### config.mk
export PLATFORM = asap7
export DESIGN_NAME = l2_cacheline_adapter
export DESIGN_NICKNAME = d
export VERILOG_FILES = /design/src/rtl/l2_d_cache_types.sv /design/src/rtl/l2_line_buffer.sv /design/src/rtl/l2_cacheline_adapter.sv
export SDC_FILE = /design/constraint.sdc
export NUM_CORES = 1
export LEC_CHECK = 0
export BUFFER_PORTS_ARGS = -buffer_cell BUFx2_ASAP7_75t_R
export CAP_MARGIN = 20
export CORE_MARGIN = 0.5
export CORE_UTILIZATION = 55
export CORNER = BC
export CTS_CLUSTER_DIAMETER = 30
export DETAILED_ROUTE_END_ITERATION = 16
export PLACE_DENSITY_LB_ADDON = 0.2
export SYNTH_ARGS = -nofsm -noshare
export SYNTH_HDL_FRONTEND = slang
export SYNTH_SLANG_ARGS = --single-unit
### constraint.sdc
# times in ps, capacitances in fF
create_clock -name clk -period 260 [get_ports clk]
set_clock_uncertainty 20 [all_clocks]
set_input_delay 26 -clock clk [delete_from_list [all_inputs] [get_ports clk]]
set_output_delay 26 -clock clk [all_outputs]
set_load 5 [all_outputs]
### src/rtl/l2_d_cache_types.sv
// Shared L2 cache types: line geometry and the memory-side line adapter state encoding.
// Pure declarations; no latency or flow-control behaviour of its own.
package l2_d_cache_types;
  localparam int s_line    = 256;
  localparam int s_offset  = 5;
  localparam int s_beat    = 64;
  localparam int num_beats = s_line / s_beat;
  localparam int beat_w    = $clog2(num_beats);

  typedef enum logic [1:0] {
    IDLE  = 2'd0,
    READ  = 2'd1,
    WRITE = 2'd2,
    DONE  = 2'd3
  } adapter_state_t;
endpackage

### src/rtl/l2_line_buffer.sv
// Line assembly/disassembly register: full-line load or single-beat write per cycle, beat read mux.
// Writes land on the next rising edge; reads are combinational; load wins over a beat write.
module l2_line_buffer
  import l2_d_cache_types::*;
(
  input  logic              clk_i,
  input  logic              rst_ni,
  input  logic              load_i,
  input  logic [s_line-1:0] line_i,
  input  logic              beat_we_i,
  input  logic [beat_w-1:0] beat_idx_i,
  input  logic [s_beat-1:0] beat_i,
  output logic [s_beat-1:0] beat_o,
  output logic [s_line-1:0] line_o
);
  logic [s_line-1:0] line_q, line_d;

  always_comb begin
    line_d = line_q;
    if (load_i) begin
      line_d = line_i;
    end else if (beat_we_i) begin
      line_d[beat_idx_i*s_beat +: s_beat] = beat_i;
    end
  end

  always_ff @(posedge clk_i) begin
    if (!rst_ni) begin
      line_q <= '0;
    end else begin
      line_q <= line_d;
    end
  end

  assign beat_o = line_q[beat_idx_i*s_beat +: s_beat];
  assign line_o = line_q;
endmodule

### src/rtl/l2_cacheline_adapter.sv
// L2 line <-> 4-beat memory burst adapter; line_resp one cycle after the 4th burst_resp, stalls hold outputs.
// Optional perf counters under L2_ADAPTER_PERF_EN; otherwise read_count/write_count are tied to zero.
module l2_cacheline_adapter
  import l2_d_cache_types::*;
(
  input  logic              clk,
  input  logic              rst,
  input  logic              line_read,
  input  logic              line_write,
  input  logic [31:0]       line_address,
  input  logic [s_line-1:0] line_wdata,
  output logic [s_line-1:0] line_rdata,
  output logic              line_resp,
  output logic              burst_read,
  output logic              burst_write,
  output logic [31:0]       burst_address,
  output logic [s_beat-1:0] burst_wdata,
  input  logic [s_beat-1:0] burst_rdata,
  input  logic              burst_resp,
  output logic [31:0]       read_count,
  output logic [31:0]       write_count
);
  localparam logic [31:0] offset_mask = 32'((64'd1 << s_offset) - 64'd1);

  adapter_state_t    state_q, state_d;
  logic [beat_w-1:0] beat_q, beat_d;
  logic [31:0]       addr_q, addr_d;
  logic [s_line-1:0] rdata_q, rdata_d;
  logic              buf_load, buf_we, last_beat;
  logic [s_beat-1:0] buf_beat;
  logic [s_line-1:0] buf_line;

  assign last_beat = (beat_q == beat_w'(num_beats - 1));

  l2_line_buffer u_line_buffer (
    .clk_i      (clk),
    .rst_ni     (rst),
    .load_i     (buf_load),
    .line_i     (line_wdata),
    .beat_we_i  (buf_we),
    .beat_idx_i (beat_q),
    .beat_i     (burst_rdata),
    .beat_o     (buf_beat),
    .line_o     (buf_line)
  );

  always_comb begin
    state_d  = state_q;
    beat_d   = beat_q;
    addr_d   = addr_q;
    rdata_d  = rdata_q;
    buf_load = 1'b0;
    buf_we   = 1'b0;
    case (state_q)
      IDLE: begin
        if (line_write) begin
          addr_d   = line_address & ~offset_mask;
          beat_d   = '0;
          buf_load = 1'b1;
          state_d  = WRITE;
        end else if (line_read) begin
          addr_d  = line_address & ~offset_mask;
          beat_d  = '0;
          state_d = READ;
        end
      end
      READ: begin
        if (burst_resp) begin
          buf_we = 1'b1;
          beat_d = beat_q + beat_w'(1);
          // Snapshot the finished line so line_rdata survives later write loads.
          if (last_beat) begin
            rdata_d = buf_line;
            rdata_d[s_line-s_beat +: s_beat] = burst_rdata;
            state_d = DONE;
          end
        end
      end
      WRITE: begin
        if (burst_resp) begin
          beat_d = beat_q + beat_w'(1);
          if (last_beat) begin
            state_d = DONE;
          end
        end
      end
      DONE: begin
        state_d = IDLE;
      end
      default: begin
        state_d = IDLE;
      end
    endcase
  end

  always_ff @(posedge clk) begin
    if (!rst) begin
      state_q <= IDLE;
      beat_q  <= '0;
      addr_q  <= '0;
      rdata_q <= '0;
    end else begin
      state_q <= state_d;
      beat_q  <= beat_d;
      addr_q  <= addr_d;
      rdata_q <= rdata_d;
    end
  end

  assign line_resp     = (state_q == DONE);
  assign burst_read    = (state_q == READ);
  assign burst_write   = (state_q == WRITE);
  assign burst_address = addr_q;
  assign burst_wdata   = burst_write ? buf_beat : '0;
  assign line_rdata    = rdata_q;

`ifdef L2_ADAPTER_PERF_EN
  logic        op_wr_q, op_wr_d;
  logic [31:0] rd_cnt_q, rd_cnt_d, wr_cnt_q, wr_cnt_d;

  assign op_wr_d  = (state_q == IDLE) ? line_write : op_wr_q;
  assign rd_cnt_d = (state_q == DONE && !op_wr_q) ? rd_cnt_q + 32'd1 : rd_cnt_q;
  assign wr_cnt_d = (state_q == DONE &&  op_wr_q) ? wr_cnt_q + 32'd1 : wr_cnt_q;

  always_ff @(posedge clk) begin
    if (!rst) begin
      op_wr_q  <= 1'b0;
      rd_cnt_q <= '0;
      wr_cnt_q <= '0;
    end else begin
      op_wr_q  <= op_wr_d;
      rd_cnt_q <= rd_cnt_d;
      wr_cnt_q <= wr_cnt_d;
    end
  end

  assign read_count  = rd_cnt_q;
  assign write_count = wr_cnt_q;
`else
  assign read_count  = '0;
  assign write_count = '0;
`endif
endmodule

==> results of run 1 <==
-- power by group --
part           internal (µW)  switching [µW]  total, µW
registers               3470             132       3600
clock network           1400            1210       2610
logic                   1350            1340       2690
-- placed cells by master, fill, tap and decap left out, types with 68 or more instances in the layout --
cell type and instances:
AO21x1 129, OA211x2 350, AND5x1 106, AND2x2 132, AND3x1 68, AND4x1 129
TIELOx1 69, DFFHQNx1 539, NAND2x1 293, BUFx2 2205, OA21x2 198, INVx1 543
BUFx6f 115, AO22x1 127
-- state kept, by name, indices dropped and copies added (netlist names) --
name                  cells
line_rdata              256
beat_q                    2
u_line_buffer.line_o    256
burst_address            27
state_q                   2
-- stage by stage --
stage	cells	setup WS (ps)	total power, µW
CTS	4862	-42.0	8320
global route	5681	-62.6	8980
global placement	3980	13.0	5450
detailed placement	3980	6.14	5470
finish	5681	-56.6	8900
floorplan	3325	33.5	5100
-- worst min-delay path by stage --
stage / startpoint / endpoint / slack [ps] / cells after the start
floorplan: line_wdata[10] / u_line_buffer.line_o[10] / 15 / 1
global placement: line_rdata[229] / line_rdata[229] / 26 / 2
detailed placement: line_rdata[250] / line_rdata[250] / 26 / 2
CTS: burst_rdata[8] / u_line_buffer.line_o[8] / -53 / 2
global route: line_wdata[120] / u_line_buffer.line_o[120] / -2 / 7
finish: line_wdata[120] / u_line_buffer.line_o[120] / -2 / 7
-- per-layer routing --
metal  wire, µm  track usage  up-vias
M7           14            0        -
M6           21      0.00114        8
M5         1250       0.0409       30
M4         3180       0.0587     1282
M3         8160        0.386     6407
M2         4220        0.425    22600
M1            -            -    15400
-- repair_timing --
item | CTS | global route
cloned | 8 | 32
hold buffers | 811 | 758
hold endpoints to repair | 360 | 350
setup endpoints to repair | 66 | 319
pin swaps | 0 | 80
setup buffers | 12 | 30
resized for setup | 160 | 275
-- final cells by class --
| cell class | count | share of cell area |
|---|---|---|
| timing repair buffer | 2460 | 0.335 |
| multi-input combinational | 1763 | 0.320 |
| sequential | 543 | 0.265 |
| inverter | 546 | 0.0402 |
| clock buffer | 45 | 0.0211 |
| tap | 248 | 0.0121 |
| tie | 69 | 0.00505 |
| clock inverter | 6 | 0.00132 |
| timing repair inverter | 1 | 0.0000977 |
-- worst max-delay path: stages, from the launching register on --
cell,delay (ps)
DFFHQNx3,51
BUFx6f,17
BUFx12f,16
BUFx12f,16
BUFx12f,15
NAND2x1,8
OA211x2,28
OA21x2,20
BUFx6f,15
-- kinds of logic after synthesis --
group                  count (synthesis)  synth area share
DFF                                  543             0.397
and+or+nand+nor                      889             0.210
AOI/OAI and AO/OA                    874             0.253
other                                  1          0.000110
buffers and inverters                950             0.139
==> results.md, run 1 <==
- Fill cells: 2227
- Setup ws final: -56.6 ps
- Iter 0 DRT Violations: 1347
- Synth Warn #: 1
- Placement Rows: 99
- Hold Fails Final Rpt: 4
- Setup violations, final: 351
- First-pass GRT wire length: 18700 µm
- Worst-Skew Late Latency: 84 ps
- Most frequent cell after synthesis: INVx1
- Synth-to-Final Area Change: 49.8%
- Final min period: 317 ps
- Area fraction of the dominant cell type after synthesis: 0.397
- Setup crit end kind: output port
- R2r startpoint: beat_q[0]
- Cells after synthesis: 3257
- Failing checks: hold timing, setup timing
- Final slew viol count: 0
- DR DRC count: 0
- Reg2reg path depth: 8
- Area after DPL: 442 µm²
- Antenna Violating Nets Remaining: 0
- Worst-path maximum fanout: 8
- Root buffer cell: BUFx8
- Crit path kind: register to output port
- Fin Hold WS: -2.45 ps
- Overflow after GRT: 0
- Core Area: 717 µm²
- Syn Area/Cell: 0.122 µm²
- Vias: 45700
- Final wirelength: 16800 µm
- Die area: 780 µm²
- # diodes: 0
- CP startpoint kind: register
- HP Class: input pin to register
- Vias in the first global route: 34800
- Via density: 8.05
- Ys async rst share: 0
- DPL Wire Length: 8070 µm
- DR WL/cell: 2.96 µm
- Share of post-route cells with drive strength above 1: 0.618
- Unrepaired setup endpoints after global routing: true
- Synth top area cells: DFFHQNx1 (40%), OA211x2 (10%), NAND2x1 (7.1%)
- Maximum clock insertion buffer count: 3
- Largest net degree at the start of global routing: 143
- GR Util All Layers: 0.187
- Fin nets: 5769
- RR Endpoint: line_rdata[95]
- Drt pass-1 iters: 5
- Layout Utilization: 0.832
- Die width: 27.9 µm
- Register area: 158 µm²
- Boundary Pins: 776
- P_leak: 0.424 µW
- Initial Utilization: 0.556
- Finished layout cell area: 597 µm²
- Port Buffers: 701
- Netlist cell types: 30
- H-tree depth: 1
- Fmax: 3160 MHz
- VDD IR max: 11000 µV
- Top cell type by total area after synthesis: DFFHQNx1
- Tcrit/Tclk final: 1.22
- Setup TNS: -5342 ps
- Synth top cells by count: INVx1 (546), DFFHQNx1 (543), BUFx2 (355)
- Final Wtd Congestion: 0.591
- Worst-Margin Slew: 232 ps
- # Max-Cap Violations: 0
- Worst Path Required: 214 ps
- Clk sinks: 543
- Reg2reg setup slack: -26 ps
- Top FF cell, synth: DFFHQNx1
- Reg clk slew, reported paths: 24 ps
- Die Y: 27.9 µm
- Worst EP arrival: 271 ps
- Crit path from: beat_q[0]
- Num CTS Buffers: 28
- Cell area power density: 14900 nW/µm²
- Slew headroom: 0.274
- Post-Syn Area: 399 µm²
- CTS tree: built
- Status: finished with violations
- Worst setup endpoint: burst_wdata[2]
- Multi-input logic area: 191 µm²
- #FFs+latches synth: 543
- Sequential area share after synthesis: 0.397
(Power assumes the default switching activity.)
==> run 2: changes to the inputs <==
- CORE_UTILIZATION: 55 -> 59
- clock period: 260 -> 380 ps (I/O delays scaled with it)
==> run 2 against run 1 <==
Effect of this change:
- the flow finishes with violations (slew limit, setup timing)
- count of clock-buffer cells in the layout fell by 3
- core utilization fell by 1.7 points
- final cell count fell by 6.1%
- total power fell by 34%
- register-to-register slack improved by 48 ps
- flip-flop and latch count did not move
- clock power fell by 34%
- sequential share of layout area rose by 2.4 points
- sequential power fell by 32%
- wire length fell by 11%
- global-route usage rose by 1.5 points
- combinational power fell by 37%
==> results.md, run 2 (same netlist as run 1, synthesis figures left out) <==
- Uppermost layer routed: M7
- Boundary Pins: 776 (unchanged)
- Tcrit/Tclk final: 1.04
- Vias: 42700 (-6.6%)
- Setup TNS: -71.3 ps (+5270 ps)
- M3 WL: 7340 µm (-10%)
- Slew headroom: -0.382 (-0.656)
- Register area: 158 µm² (about the same)
- Final Wtd Congestion: 0.602 (+1.9%)
- Crit path kind: register to output port
- WL M4: 2840 µm (-11%)
- Multi-input logic area: 185 µm² (-3.1%)
- Share of post-route cells with drive strength above 1: 0.582 (-0.0361)
- Maximum clock insertion buffer count: 3 (unchanged)
- Cell area power density: 10700 nW/µm² (-28%)
- Net Sw Power: 1780 µW (-34%)
- Worst-Skew Late Latency: 79 ps (-5 ps)
- # diodes: 0 (unchanged)
- Iter 0 DRT Violations: 1483 (+10%)
- Failing checks: slew limit, setup timing
- Die width: 27.0 µm (-3.3%)
- DR WL/cell: 2.82 µm (-4.8%)
- Fmax: 2530 MHz
- Commonest non-fill, non-tap cell in the layout: BUFx2
- Overflow after GRT: 0 (unchanged)
- Worst-path maximum fanout: 90 (+82)
- Fill cells: 2384 (+7.0%)
- DR DRC count: 0 (unchanged)
- CTS tree: built
- Via density: 8.01 (-0.56%)
- Num CTS Buffers: 28 (unchanged)
- Worst EP arrival: 338 ps (+67 ps)
- Vias in the first global route: 35100 (+0.85%)
- Hold Fails Final Rpt: 0 (-4)
- Root buffer cell: BUFx8
- Reg2reg setup slack: 21 ps (+48 ps)
- DPL Wire Length: 7720 µm (-4.4%)
- First-pass GRT wire length: 19000 µm (+1.7%)
- Core Area: 672 µm² (-6.3%)
- Sequential share of power: 0.418 (+0.014)
- Final wirelength: 15000 µm (-11%)
- HP Class: input pin to register
- Initial Utilization: 0.594 (+0.0377)
- Worst Path Required: 322 ps (+108 ps)
- Worst-Margin Slew: 442 ps (+210 ps)
- GR Util All Layers: 0.202 (+0.0147)
- P_int: 4100 µW (-34%)
- Fin Hold WS: 0.496 ps (+2.94 ps)
- Combinational share of power: 0.290 (-0.013)
- # Max-Cap Violations: 0 (unchanged)
- Port Buffers: 701 (unchanged)
- Antenna Violating Nets Remaining: 0 (unchanged)
- P_leak: 0.365 µW (-14%)
- Fin nets: 5429 (-5.9%)
- H-tree depth: 1 (unchanged)
- Clk sinks: 543 (unchanged)
- Drt pass-1 iters: 5 (unchanged)
- Placement Rows: 96 (-3.0%)
- Synth-to-Final Area Change: 37.4%
- Unrepaired setup endpoints after global routing: false
- VDD IR max: 6730 µV (-39%)
- M2 WL: 3830 µm (-9.2%)
- Switch share: 0.302 (+0.00102)
- Final min period: 396 ps
- Final slew viol count: 139 (+139)
- Clk pwr share: 0.292 (about the same)
- CP startpoint kind: register
- Setup ws final: -15.7 ps (+40.9 ps)
- Largest net degree at the start of global routing: 227 (+59%)
- Die area: 729 µm² (-6.5%)
- Most frequent cells in the layout: BUFx2 (2053), INVx1 (543), DFFHQNx1 (540)
- Status: finished with violations
- Overall power: 5880 µW (-34%)
- Setup crit end kind: output port
- Reg clk slew, reported paths: 20 ps (-4 ps)
- Setup violations, final: 8 (-98%)
- Die Y: 27.0 µm (-3.3%)
[run 2: cell count changes in the layout (fill, tap and decap cells not counted), sizes merged]
cell / delta
CKINVDC: +2
BUF: -342
[run 2: cell type report]
cell class / count / share of cell area
clock buffer: 42 / 0.0212
clock inverter: 9 / 0.00277
inverter: 546 / 0.0437
multi-input combinational: 1763 / 0.338
sequential: 543 / 0.289
tap: 241 / 0.0128
tie: 69 / 0.00551
timing repair buffer: 2121 / 0.287
[run 2: critical path, cell delays in order (launching register included)]
cell and delay, ps:
DFFHQNx3 60, BUFx6f 25, NAND2x1 38, OA211x2 25
OA21x2 17, BUFx2 19
[run 2: timing repair]
item	in CTS	in global routing
endpoints found under the setup margin	0	57
setup buffers	0	2
hold buffers	797	554
hold endpoints to repair	368	264
gates resized for setup	0	2
[run 2: final timing paths]
| path | from | depth (start not counted) | endpoint |
|---|---|---|---|
| setup reg to reg | beat_q[1] | 7 | u_line_buffer.line_o[61] |
| hold / removal | burst_rdata[9] | 5 | u_line_buffer.line_o[9] |
| setup / recovery | beat_q[0] | 5 | burst_wdata[31] |
| hold reg to reg | line_rdata[240] | 2 | line_rdata[240] |
[run 2: power groups by stage]
stage	Sequential, µW	Clock, µW	Combinational (µW)
2_1_floorplan	2510	0	973
6_report	2460	1720	1700
3_3_place_gp	2530	0	1170
3_5_place_dp	2530	0	1180
5_1_grt	2460	1750	1720
4_1_cts	2460	1690	1440
[run 2: routing by layer]
metal  track usage  up-vias
M7               0        -
M6               0        6
M5          0.0523       14
M4          0.0718     1164
M3           0.421     5792
M2           0.439    21000
M1               -    14700
[run 2: through the flow]
step | instances | setup slack (ps) | cell area [µm²] | utilization
4_1_cts | 4778 | 5.77 | 507 | 0.755
3_3_place_gp | 3930 | 66.2 | 436 | 0.649
3_5_place_dp | 3930 | 67.1 | 436 | 0.649
5_1_grt | 5334 | 2.32 | 548 | 0.816
6_report | 5334 | -15.7 | 548 | 0.816
2_1_floorplan | 3325 | 141 | 402 | -
